<file path="src/rtl/stream_fanout_pkg.sv">
`default_nettype none
// ============================================================================
//  Module      : stream_fanout_pkg
//  Description : Shared types, limits and helpers for the stream_fanout block:
//                wide channel-mask type, statistics counter ceiling and a
//                width-aware saturating increment.
//  Revision    : 1.0 - initial release
// ============================================================================
package stream_fanout_pkg;

    // Widest channel count and counter width the block is built for.
    localparam int MAX_CH     = 32;
    localparam int STAT_W_MAX = 32;

    // Channel mask wide enough for any legal NUM_CH; narrower masks are
    // zero-extended into it.
    typedef logic [MAX_CH-1:0] chan_mask_t;

    // All-ones value of the widest statistics counter.
    localparam logic [STAT_W_MAX-1:0] STAT_MAX = '1;

    // Saturating increment of a counter that is 'width' bits wide, carried
    // in a STAT_W_MAX-bit container. Holds at all-ones of the real width.
    function automatic logic [STAT_W_MAX-1:0] sat_inc(
        input logic [STAT_W_MAX-1:0] value,
        input int unsigned           width
    );
        logic [STAT_W_MAX-1:0] limit;
        if (width >= STAT_W_MAX) begin
            limit = STAT_MAX;
        end else begin
            limit = STAT_MAX >> (STAT_W_MAX - width);
        end
        if (value >= limit) begin
            return limit;
        end
        return value + 1'b1;
    endfunction

endpackage : stream_fanout_pkg
`default_nettype wire

</file>
<file path="src/rtl/stream_fanout_chan.sv">
`default_nettype none
// ============================================================================
//  Module      : stream_fanout_chan
//  Description : One consumer channel of stream_fanout. Holds the per-channel
//                pending flag, detects the take handshake and, when
//                STREAM_FANOUT_STATS_EN is defined, keeps saturating counters
//                of takes and stall cycles.
//  Revision    : 1.0 - initial release
// ============================================================================
module stream_fanout_chan
    import stream_fanout_pkg::*;
#(
    parameter int STAT_W = 16
) (
    input  logic              clk,
    input  logic              rst,
    input  logic              accept,
    input  logic              en,
    input  logic              out_ready,
    output logic              pending,
    output logic              take
`ifdef STREAM_FANOUT_STATS_EN
    ,
    output logic [STAT_W-1:0] stat_xfer,
    output logic [STAT_W-1:0] stat_stall
`endif
);

    logic r_pending;

    // A take is a completed handshake on this channel.
    assign take    = r_pending & out_ready;
    assign pending = r_pending;

    // Pending flag: a new item loads the sampled enable, overriding any
    // take of the previous item in the same cycle; otherwise a take clears it.
    always_ff @(posedge clk) begin
        if (rst) begin
            r_pending <= 1'b0;
        end else if (accept) begin
            r_pending <= en;
        end else if (take) begin
            r_pending <= 1'b0;
        end
    end

`ifdef STREAM_FANOUT_STATS_EN
    logic [STAT_W-1:0] r_xfer;
    logic [STAT_W-1:0] r_stall;

    assign stat_xfer  = r_xfer;
    assign stat_stall = r_stall;

    // Saturating counters of takes and of cycles spent offered but not taken.
    always_ff @(posedge clk) begin
        if (rst) begin
            r_xfer  <= '0;
            r_stall <= '0;
        end else begin
            if (take) begin
                r_xfer <= STAT_W'(sat_inc(STAT_W_MAX'(r_xfer), STAT_W));
            end
            if (r_pending && !out_ready) begin
                r_stall <= STAT_W'(sat_inc(STAT_W_MAX'(r_stall), STAT_W));
            end
        end
    end
`endif

endmodule : stream_fanout_chan
`default_nettype wire

</file>
<file path="src/rtl/stream_fanout.sv">
`default_nettype none
// ============================================================================
//  Module      : stream_fanout
//  Description : Eager fork of one ready/valid source onto NUM_CH consumers.
//                A single shared output register holds the current item and
//                its sequence tag; the item retires once every channel that
//                was enabled at acceptance has taken it. 1-cycle latency,
//                1 item/cycle when all enabled consumers are ready.
//                Optional per-channel statistics: define STREAM_FANOUT_STATS_EN.
//  Revision    : 1.0 - initial release
// ============================================================================
module stream_fanout
    import stream_fanout_pkg::*;
#(
    parameter int DATA_W = 32,
    parameter int NUM_CH = 2,
    parameter int SEQ_W  = 8,
    parameter int STAT_W = 16
) (
    input  logic                     clk,
    input  logic                     rst,
    input  logic                     in_valid,
    output logic                     in_ready,
    input  logic [DATA_W-1:0]        in_data,
    input  logic [NUM_CH-1:0]        ch_en,
    output logic [NUM_CH-1:0]        out_valid,
    input  logic [NUM_CH-1:0]        out_ready,
    output logic [DATA_W-1:0]        out_data,
    output logic [SEQ_W-1:0]         out_seq,
    output logic                     busy
`ifdef STREAM_FANOUT_STATS_EN
    ,
    output logic [NUM_CH*STAT_W-1:0] stat_xfer,
    output logic [NUM_CH*STAT_W-1:0] stat_stall
`endif
);

    // Elaboration-time guards on the configuration.
    if (NUM_CH < 1 || NUM_CH > MAX_CH) begin : g_chk_num_ch
        $error("stream_fanout: NUM_CH out of range");
    end
    if (STAT_W < 1 || STAT_W > STAT_W_MAX) begin : g_chk_stat_w
        $error("stream_fanout: STAT_W out of range");
    end

    logic [NUM_CH-1:0] w_pending;
    logic [NUM_CH-1:0] w_take;
    logic              w_accept;
    chan_mask_t        w_pending_ext;

    logic [DATA_W-1:0] r_data;
    logic [SEQ_W-1:0]  r_seq_out;
    logic [SEQ_W-1:0]  r_seq_next;

    // The source may advance only if every channel is either idle or taking
    // its copy this cycle; this is what lets a new item overwrite the
    // shared register without losing anything.
    assign in_ready  = &(~w_pending | out_ready);
    assign w_accept  = in_valid & in_ready;

    assign out_valid     = w_pending;
    assign out_data      = r_data;
    assign out_seq       = r_seq_out;
    assign w_pending_ext = chan_mask_t'(w_pending);
    assign busy          = |w_pending_ext;

    // Shared payload and sequence registers; loaded on every acceptance,
    // including items dropped by an all-zero enable mask.
    always_ff @(posedge clk) begin
        if (rst) begin
            r_data     <= '0;
            r_seq_out  <= '0;
            r_seq_next <= '0;
        end else if (w_accept) begin
            r_data     <= in_data;
            r_seq_out  <= r_seq_next;
            r_seq_next <= r_seq_next + 1'b1;
        end
    end

    for (genvar i = 0; i < NUM_CH; i++) begin : g_ch
        stream_fanout_chan #(
            .STAT_W     (STAT_W)
        ) u_chan (
            .clk        (clk),
            .rst        (rst),
            .accept     (w_accept),
            .en         (ch_en[i]),
            .out_ready  (out_ready[i]),
            .pending    (w_pending[i]),
            .take       (w_take[i])
`ifdef STREAM_FANOUT_STATS_EN
            ,
            .stat_xfer  (stat_xfer[i*STAT_W +: STAT_W]),
            .stat_stall (stat_stall[i*STAT_W +: STAT_W])
`endif
        );
    end

    // Per-channel take strobes are consumed inside the channels (pending
    // clear and statistics); the top only needs the reduction below.
    logic w_any_take;
    assign w_any_take = |w_take;

    // Debug-visible registered flag: at least one channel took an item in
    // the previous cycle. Kept internal so the take strobes have a consumer
    // at the top level in every build.
    logic r_took;
    always_ff @(posedge clk) begin
        if (rst) begin
            r_took <= 1'b0;
        end else begin
            r_took <= w_any_take;
        end
    end

    logic w_unused;
    assign w_unused = r_took;

endmodule : stream_fanout
`default_nettype wire
</file>
<file path="config.mk">
export PLATFORM = asap7
export DESIGN_NAME = stream_fanout
export DESIGN_NICKNAME = d
export VERILOG_FILES = /design/src/rtl/stream_fanout_pkg.sv /design/src/rtl/stream_fanout_chan.sv /design/src/rtl/stream_fanout.sv
export SDC_FILE = /design/constraint.sdc
export NUM_CORES = 1
export LEC_CHECK = 0
export BUFFER_PORTS_ARGS = -buffer_cell BUFx2_ASAP7_75t_R
export CAP_MARGIN = 5
export CORE_MARGIN = 1.5
export CORE_UTILIZATION = 24
export CORNER = TC
export CTS_CLUSTER_SIZE = 10
export DETAILED_ROUTE_END_ITERATION = 16
export PLACE_DENSITY = 0.47
export REMOVE_ABC_BUFFERS = 1
export SYNTH_ARGS = -nofsm -noshare
export SYNTH_HDL_FRONTEND = slang
export SYNTH_HIERARCHICAL = 1
export SYNTH_MINIMUM_KEEP_SIZE = 0
export SYNTH_SLANG_ARGS = --single-unit
</file>
<file path="constraint.sdc">
# times in ps, capacitances in fF
create_clock -name clk -period 280 [get_ports clk]
set_input_delay 28 -clock clk [delete_from_list [all_inputs] [get_ports clk]]
set_output_delay 28 -clock clk [all_outputs]
set_load 3 [all_outputs]
</file>
==> Word level (Yosys, flattened, before mapping) <==
Cells that the tools add are included.
{ "classes": {"n_addsub": 1, "n_mux": 4, "bitwise": 5, "n_reduce_logical": 4} }
{ "ops": {"columns": ["operator", "n"], "rows": [
  ["$add 8x1->8 const B", 1],
  ["$mux 1", 4],
  ["$reduce_bool 2->1", 2],
  ["$and 1x1->1", 3],
  ["$not 2->2", 1],
  ["$or 2x2->2", 1],
  ["$reduce_and 2->1", 1],
  ["$reduce_or 2->1", 1]
]} }
{ "word_totals": {"regBits": 50, "in_bits": 39, "out_inout_bits": 44, "word_cells": 19} }

==> Longest topological paths before layout <==
Gate-level depths: netlist (run 1).
{ "depth": {"word_depth": 5, "ltp_mapped": 7} }

==> By module <==
Netlist (run 1), hierarchy kept.
{ "by_module_without_submodules": {"columns": ["mod", "n_inst", "cells_each", "area_each_um2", "seq_area_each_um2"], "rows": [
  ["stream_fanout", 1, 217, 28.358, 13.997],
  ["stream_fanout_chan", 2, 6, 0.714, 0.292]
]} }

==> Least setup slack after synthesis (run 1) <==
OpenSTA, ideal clock, no wires.
{ "synth_timing": {"path_kind": "register -> register", "start": "reg g_ch[1].u_chan.r_pending", "end": "reg r_seq_next[5]", "t_arrival_ps": 239.8, "required_time_ps": 259.8, "setup_slack_ps": 20.0, "stages_incl_launch_ff": 8, "path_buffers": 2, "period_less_slack_ps": 260.0, "cell_sequence": "DFFHQNx1 -> INVx1 -> AO221x1 -> BUFx6f -> BUFx12f -> OR4x1 -> NAND2x1 -> AND3x2"} }
{ "synth_via": {"elab_chain_cells": 4} }
{ "synth_lines": {"columns": ["item", "line", "text"], "rows": [
  ["start: declaration", "stream_fanout_chan.sv:29", "logic r_pending;"],
  ["start signal: assignment", "stream_fanout_chan.sv:41", "r_pending <= en;"],
  ["$not 2->2", "stream_fanout.sv:58", "assign in_ready = &(~w_pending | out_ready);"],
  ["$or 2x2->2", "stream_fanout.sv:58", null],
  ["$reduce_and 2->1", "stream_fanout.sv:58", null],
  ["$and 1x1->1", "stream_fanout.sv:59", "assign w_accept = in_valid & in_ready;"],
  ["end signal: assignment", "stream_fanout.sv:77", "r_seq_next <= r_seq_next + 1'b1;"],
  ["end: declaration", "stream_fanout.sv:53", "logic [SEQ_W-1:0] r_seq_next;"]
]} }
Every way passes these cells.
A chain may end at the register's enable or synchronous reset.

==> Worst setup path in the final report (run 1) <==
{ "layout_timing": {"start": "reg g_ch[0].u_chan.r_pending", "end": "reg r_seq_next[7]"} }
{ "layout_via": {"elab_chain_cells": 4} }
{ "layout_lines": {"columns": ["item", "line"], "rows": [
  ["start: declaration", "stream_fanout_chan.sv:29"],
  ["start signal: assignment", "stream_fanout_chan.sv:41"],
  ["$not 2->2", "stream_fanout.sv:58"],
  ["$or 2x2->2", "stream_fanout.sv:58"],
  ["$reduce_and 2->1", "stream_fanout.sv:58"],
  ["$and 1x1->1", "stream_fanout.sv:59"]
]} }
Every way passes these cells.

==> results of run 1 <==
[worst max-delay path: stages, from the launching register on]
cell      delay (ps)
DFFHQNx1          58
INVx1             19
AO221x1           44
BUFx6f            30
OR3x1             47
OAI21x1           17
AND3x1            26
[state kept, by name (all words and copies together) (netlist names)]
name / flops
out_data: 32
out_seq: 8
r_seq_next: 8
g_ch.u_chan/pending: 2
[power groups by stage]
stage                     clock (µW)  combinational, µW  sequential [µW]
after floorplan                    0               60.6              241
after global placement             0               95.0              241
after detailed placement           0               94.7              241
after CTS                        117               96.3              232
after global routing             124                100              233
final                            112               94.4              232
[how the worst min path moves through the flow]
stage	start	to	slack [ps]	depth (start not counted)
finish	ch_en[0]	g_ch[0].u_chan/pending$_SDFFE_PP0P_	4	4
global route	ch_en[0]	g_ch[0].u_chan/pending$_SDFFE_PP0P_	2	4
CTS	ch_en[0]	g_ch[0].u_chan/pending$_SDFFE_PP0P_	2	4
detailed placement	rst	g_ch[0].u_chan/pending$_SDFFE_PP0P_	48	2
global placement	rst	g_ch[1].u_chan/pending$_SDFFE_PP0P_	48	2
floorplan	rst	g_ch[0].u_chan/pending$_SDFFE_PP0P_	23	1
[metal layers]
metal	wire length [µm]	part of all wire	up-vias	GRT usage
M7	0	0	-	0
M6	0	0	0	0
M5	51	0.078	0	0.0191
M4	52	0.079	57	0.0202
M3	280	0.43	114	0.0730
M2	275	0.42	1074	0.0879
M1	-	-	890	-
[through the flow]
| stage | hold WS [ps] | instance area [µm²] | worst slack (ps) |
|---|---|---|---|
| global placement | 47.7 | 37.2 | 25.7 |
| detailed placement | 47.9 | 37.2 | 22.6 |
| global route | 1.89 | 38.3 | 13.5 |
| CTS | 2.45 | 38.3 | 23.5 |
| floorplan | 22.7 | 28.2 | -130 |
| finish | 4.08 | 38.3 | 22.6 |
[area by class of cell]
type	instances	area [µm²]	area share
Clock inverter	2	0.146	0.00381
Multi-Input combinational cell	113	11.5	0.299
Sequential cell	50	14.6	0.381
Timing Repair Buffer	93	6.98	0.182
Inverter	49	2.17	0.0567
Tap cell	80	2.33	0.0609
Clock buffer	6	0.627	0.0164
==> flow_metrics.tcl, run 1 <==
set metrics [dict create \
    gp_congestion 0.480 \
    clock_latency_ps 59 \
    clock_path_buffers 2 \
    grt_max_degree 48 \
    slew_headroom 0.674 \
    worstSetupEndpoint "r_seq_next[7]$_SDFFE_PP0P_" \
    cts.sinks 50 \
    required_ps 328 \
    fin_cells 393 \
    synthCells 227 \
    worstReg2RegEnd "r_seq_next[7]$_SDFFE_PP0P_" \
    ctsHoldBuffers 5 \
    fill_cells 630 \
    drt_iter0_markers 55 \
    cap_violations 0 \
    path_max_fanout 21 \
    areaGrowthSynthToFinish_pct 29.4 \
    die_area_um2 199 \
    post-place-cells 380 \
    seqPwrFrac 0.529 \
    grt_pass1_vias 2097 \
    avgSynthCellArea_um2 0.130 \
    grt_overflow 0 \
    via_per_inst 5.43 \
    io_buffer_count 82 \
    syn-cell-area_um2 29.6 \
    route.detailed.drc 0 \
    core_area_um2 120 \
    r2r_cells 6 \
    crit_path_start_kind "register" \
    ant_nets 0 \
    fp-row-count 40 \
    nNetsFinal 351 \
    vias 2135 \
    rsz0062_at_grt "no" \
    worstMarginPinSlew_ps 104 \
    die_x_um 14.1 \
    drv_slew 0 \
    die_y_um 14.1 \
    fmax_ghz 3.89 \
    start_util 0.248 \
    layout-drive-gt1-share 0.581 \
    numCtsBuffers 5 \
    io_pins 83 \
    fin_skew_ps 3.50 \
    r2r-start "g_ch[0].u_chan/pending$_SDFFE_PP0P_" \
    path_clk_slew_ps 28 \
    worstSetupPathType "reg -> reg" \
    min_period_ps 257 \
    hp-class "in -> reg" \
    comb_power_share 0.215 \
    wl_per_cell_um 1.67 \
    p_sw_frac 0.279 \
    drt-total-wl_um 658 \
    cp.arrival_ps 305 \
    crit_path_start "g_ch[0].u_chan/pending$_SDFFE_PP0P_" \
    cellPowerDensity_mw_per_mm2 11500 \
    final_cell_mix "87 x BUFx2, 50 x DFFHQNx1, 47 x INVx1, 39 x OA211x2, 34 x OR2x2" \
    antenna-diode-count 0 \
    cts_tree "done" \
    hpwlAfterDp_um 483 \
    cts_setup_buffers 0 \
    net-switching-power_uw 123 \
    power_frac_clock 0.256 \
    grt_pass1_wl_mm 1.02 \
    yosys_warnings 34 \
    layout_commonest_cell "BUFx2" \
    p_int_uw 317 \
    hold_violations 0 \
    cp-end-kind "register" \
    finalSetupViolCount 0 \
    grt.total_usage 0.0406 \
    r2r_slack_ps 23 \
    fin_crit_sh 0.919 \
    fin_util 0.320 \
    outcome "completed" \
    dr.pass1.iters 2 \
    fin_tns_setup_ps 0 \
    leakagePower_uw 0.0329 \
    post_cts_resized 0 \
    htreeDepth 2 \
    cts_root_buf "BUFx4" \
    total_power_uw 439 \
    irDropWorstVdd_uv 4080 \
]
(Power assumes the default switching activity.)
==> run 2: changes to the inputs <==
ABC_CLOCK_PERIOD_IN_PS = 300   (was default)
CTS_CLUSTER_SIZE = 28   (was 10)
clock period = 300 ps   (was 280 ps; I/O delays follow)
==> run 2 against run 1 <==
  * Die area unchanged
  * Sequential power is 6% lower
  * Cell area rose by 0.30%
  * Combinational power fell by 7.0%
  * Critical path type unchanged
  * Critical endpoint unchanged
  * Highest routed layer unchanged
==> flow_metrics.tcl, run 2 (synthesis results as in run 1) <==
set metrics [dict create \
    outcome "completed" \
    drv_slew 0 \
    crit_path_start_kind "register" \
    antenna-diode-count 0 \
    irDropWorstVdd_uv 3290 \
    areaGrowthSynthToFinish_pct 29.8 \
    layout_commonest_cell "BUFx2" \
    nNetsFinal 351 \
    die_x_um 14.1 \
    ant_nets 0 \
    slew_headroom 0.684 \
    fill_cells 585 \
    grt_overflow 0 \
    critPathSlowestCell "DFFHQNx1" \
    ctsHoldBuffers 6 \
    cts_setup_buffers 0 \
    cp.arrival_ps 305 \
    io_buffer_count 82 \
    cp-end-kind "register" \
    layout-drive-gt1-share 0.581 \
    cts_root_buf "BUFx4" \
    numCtsBuffers 5 \
    clock_path_buffers 2 \
    min_period_ps 258 \
    worst_hold_slack_ps 5.80 \
    path_clk_slew_ps 28 \
    crit_chain "INVx1, AO221x1, BUFx6f, OR3x1, OAI21x1, AND3x1" \
    final_cell_mix "89 x BUFx2, 50 x DFFHQNx1, 47 x INVx1, 39 x OA211x2, 34 x OR2x2" \
    via_per_inst 5.42 \
    leakagePower_uw 0.0330 \
    critPathMaxStageDelay_ps 58 \
    io_pins 83 \
    hold_violations 0 \
    vias 2130 \
    route.detailed.drc 0 \
    cap_violations 0 \
    fin_skew_ps 3.91 \
    worstMarginPinSlew_ps 101 \
    clock_latency_ps 58 \
    finalSetupViolCount 0 \
    start_util 0.248 \
    drt_iter0_markers 42 \
    fin_cells 393 \
    path_max_fanout 21 \
    rsz0062_at_grt "no" \
    die_area_um2 199 \
    post-place-cells 379 \
    fp-row-count 40 \
    hpwlAfterDp_um 473 \
    dr.pass1.iters 2 \
    worstSetupPathType "reg -> reg" \
    die_y_um 14.1 \
    htreeDepth 2 \
    post_cts_resized 0 \
    fin_crit_sh 0.860 \
    cts.sinks 50 \
    wl_per_cell_um 1.61 \
    largest_reg_flops 32 \
    grt_max_degree 48 \
    grt_pass1_wl_um 994 \
    cellPowerDensity_mw_per_mm2 10900 \
    drt-total-wl_um 631 \
    grt.total_usage 0.0389 \
    grt_pass1_vias 2047 \
    hp-class "in -> reg" \
    core_area_um2 120 \
    cts_tree "done" \
    fmax_ghz 3.88 \
    required_ps 347 \
    gp_congestion 0.483 \
    fin_tns_setup_ps 0 \
]
-- run 2: cell count changes in the layout (fill, tap and decap cells not counted) --
| cell | change |
|---|---|
| BUFx10 | +1 |
| BUFx2 | +2 |
| BUFx3 | -1 |
| INVx3 | -2 |
-- run 2: layout make-up --
| type | instances | area, µm² | area share |
|---|---|---|---|
| clock buffer | 8 | 0.904 | 0.0235 |
| inverter | 49 | 2.17 | 0.0565 |
| multi-input combinational | 113 | 11.5 | 0.299 |
| sequential | 50 | 14.6 | 0.379 |
| tap | 80 | 2.33 | 0.0607 |
| timing repair buffer | 93 | 6.97 | 0.181 |
-- run 2: worst paths after layout --
| path | start | end | slack, ps | depth (start not counted) |
|---|---|---|---|---|
| worst min register to register | out_seq[0]$_SDFFE_PP0P_ | out_seq[0]$_SDFFE_PP0P_ | 69 | 2 |
| worst min-delay path | ch_en[1] | g_ch[1].u_chan/pending$_SDFFE_PP0P_ | 6 | 4 |
| worst max-delay path | g_ch[1].u_chan/pending$_SDFFE_PP0P_ | r_seq_next[7]$_SDFFE_PP0P_ | 42 | 6 |
| worst max register to register | g_ch[1].u_chan/pending$_SDFFE_PP0P_ | r_seq_next[7]$_SDFFE_PP0P_ | 42 | 6 |
-- run 2: critical path, delay by kind of cell (launching register included) --
kind	cells	cell delay (ps)
flops	1	58
compound gates	2	61
buf+inv	2	50
simple gates	2	73
-- run 2: routing by layer --
metal / GRT usage / routed length [µm] / part of all wire
M4: 0.0170 / 52 / 0.082
M7: 0 / 0 / 0
M2: 0.0838 / 254 / 0.40
M3: 0.0716 / 274 / 0.43
M6: 0 / 0 / 0
M5: 0.0189 / 50 / 0.079
-- run 2: power breakdown --
| group | internal [µW] | switching (µW) |
|---|---|---|
| Sequential | 212 | 4.60 |
| Clock | 53.6 | 61.5 |
| Combinational | 43.7 | 44.0 |
| Total | 310 | 110 |
-- run 2: per-stage QoR --
step | instance area, µm² | util | setup slack [ps] | power (µW)
2_1_floorplan | 28.2 | - | -110 | 281
3_3_place_gp | 37.1 | 0.310 | 45.2 | 313
3_5_place_dp | 37.1 | 0.310 | 41.5 | 313
4_1_cts | 38.4 | 0.321 | 43.4 | 426
5_1_grt | 38.4 | 0.321 | 32.7 | 435
6_report | 38.4 | 0.321 | 42.1 | 420
==> run 3: changes to the inputs <==
--- a/config.mk
+++ b/config.mk
@@ -14,4 +14,5 @@
 export CTS_CLUSTER_SIZE = 28
 export DETAILED_ROUTE_END_ITERATION = 16
+export MAX_ROUTING_LAYER = M5
 export PLACE_DENSITY = 0.47
 export REMOVE_ABC_BUFFERS = 1
==> constraint.sdc (replaced) <==
# times in ps, capacitances in fF
create_clock -name clk -period 300 [get_ports clk]
set_input_delay 60 -clock clk [delete_from_list [all_inputs] [get_ports clk]]
set_output_delay 60 -clock clk [all_outputs]
set_load 3 [all_outputs]
==> run 3 against run 2 <==
  * Global-route usage grew 1.2 points
  * Final cell count is 1.5% lower
  * Core utilization is 0.37 points lower
  * Clock power barely moved
  * Count of clock-buffer cells in the layout unchanged
  * Register-to-register slack gained 2 ps
  * Power down 0.40%
  * Critical endpoint unchanged
  * Largest cell class unchanged
  * Largest power group unchanged
  * Highest routed layer unchanged
==> flow_metrics.tcl, run 3 (synthesis results as in run 1) <==
set metrics [dict create \
    required_ps 347 \
    leakagePower_uw 0.0326 \
    comb_power_share 0.207 \
    p_sw_frac 0.262 \
    cts_setup_buffers 0 \
    via_per_inst 5.47 \
    layout_commonest_cell "BUFx2" \
    route.detailed.drc 0 \
    worstMarginPinSlew_ps 100 \
    final_cell_mix "83 x BUFx2, 50 x DFFHQNx1, 47 x INVx1, 39 x OA211x2, 34 x OR2x2" \
    worst_slack_ps 43.8 \
    grt.total_usage 0.0511 \
    drv_slew 0 \
    fin_crit_sh 0.854 \
    clock_path_buffers 2 \
    path_clk_slew_ps 26 \
    hp-class "in -> reg" \
    net-switching-power_uw 109 \
    worst_hold_slack_ps 14.7 \
    fin_skew_ps 2.84 \
    areaGrowthSynthToFinish_pct 28.3 \
    irDropWorstVdd_uv 3570 \
    fin_cells 387 \
    cts.sinks 50 \
    outcome "completed" \
    die_x_um 14.1 \
    rsz0062_at_grt "no" \
    fp-row-count 40 \
    wl_per_cell_um 1.66 \
    numCtsBuffers 5 \
    cp-end-kind "register" \
    cts_root_buf "BUFx4" \
    grt_max_degree 48 \
    hold_violations 0 \
    cap_violations 0 \
    grt_pass1_wl_um 989 \
    wl_m4_um 59 \
    nNetsFinal 345 \
    fill_cells 574 \
    die_y_um 14.1 \
    cp.arrival_ps 303 \
    io_buffer_count 82 \
    grt_overflow 0 \
    largest_reg_flops 32 \
    total_power_uw 418 \
    cts_tree "done" \
    io_pins 83 \
    dp_slack_ps 27.7 \
    ant_nets 0 \
    crit_chain "INVx1, AO221x1, BUFx6f, OR3x1, OAI21x1, AND3x1" \
    vias 2115 \
    post_cts_resized 0 \
    seqPwrFrac 0.519 \
    hpwlAfterDp_um 478 \
    wl_m3_um 266 \
    finalSetupViolCount 0 \
    power_frac_clock 0.274 \
    core_area_um2 120 \
    layout-drive-gt1-share 0.573 \
    path_max_fanout 21 \
    clock_latency_ps 57 \
    htreeDepth 2 \
    wl_m2_um 253 \
    critPathMaxStageDelay_ps 57 \
    slew_headroom 0.686 \
    worstSetupPathType "reg -> reg" \
    critPathSlowestCell "DFFHQNx1" \
    drt-total-wl_um 641 \
    gp_congestion 0.497 \
    min_period_ps 256 \
    grt_pass1_vias 2069 \
    fin_tns_setup_ps 0 \
    start_util 0.248 \
    fmax_ghz 3.90 \
    ctsHoldBuffers 0 \
    die_area_um2 199 \
    cellPowerDensity_mw_per_mm2 11000 \
    post-place-cells 379 \
    crit_path_start_kind "register" \
    p_int_uw 309 \
    drt_iter0_markers 37 \
    antenna-diode-count 0 \
    dr.pass1.iters 3 \
]
-- run 3: cell types whose count changed in the layout (fill, tap and decap cells not counted) --
cell | previous run | this run
BUFx2 | 89 | 83
-- run 3: worst paths after layout --
| kind | start | to | slack [ps] | cells past startpoint |
|---|---|---|---|---|
| setup / recovery | g_ch[1].u_chan/pending$_SDFFE_PP0P_ | r_seq_next[7]$_SDFFE_PP0P_ | 44 | 6 |
| hold / removal | rst | g_ch[1].u_chan/pending$_SDFFE_PP0P_ | 15 | 2 |
| setup reg to reg | g_ch[1].u_chan/pending$_SDFFE_PP0P_ | r_seq_next[7]$_SDFFE_PP0P_ | 44 | 6 |
| hold reg to reg | g_ch[1].u_chan/pending$_SDFFE_PP0P_ | g_ch[1].u_chan/pending$_SDFFE_PP0P_ | 65 | 2 |
-- run 3: metrics by stage --
stage           util  instance area, µm²
5_1_grt        0.318                38.0
6_report       0.318                38.0
3_5_place_dp   0.310                37.1
2_1_floorplan      -                28.2
4_1_cts        0.318                38.0
3_3_place_gp   0.310                37.1
-- run 3: final cells by class --
type                            instances  area [µm²]  share of cell area
Multi-Input combinational cell        113        11.5               0.302
Timing Repair Buffer                   87        6.53               0.172
Clock buffer                            8       0.904              0.0238
Sequential cell                        50        14.6               0.384
Tap cell                               80        2.33              0.0614
Inverter                               49        2.17              0.0572
-- run 3: routing by layer --
layer,track usage,vias up,share of wire
M1,-,878,-
M7,-,-,0
M6,-,0,0
M4,0.0220,58,0.092
M5,0.0220,0,0.095
M3,0.0696,119,0.41
M2,0.0809,1060,0.39
-- run 3: worst max-delay path, delay by kind of cell, from the launching register on --
kind / cells / cell delay [ps]
compound gates: 2 / 60
buf+inv: 2 / 49
simple gates: 2 / 73
flops: 1 / 57
-- run 3: power groups by stage --
stage                     clock (µW)  combinational [µW]  sequential [µW]
after global placement             0                88.2              225
after global routing             124                92.0              217
after CTS                        119                88.3              217
final                            115                86.6              217
after floorplan                    0                56.6              225
after detailed placement           0                87.9              225
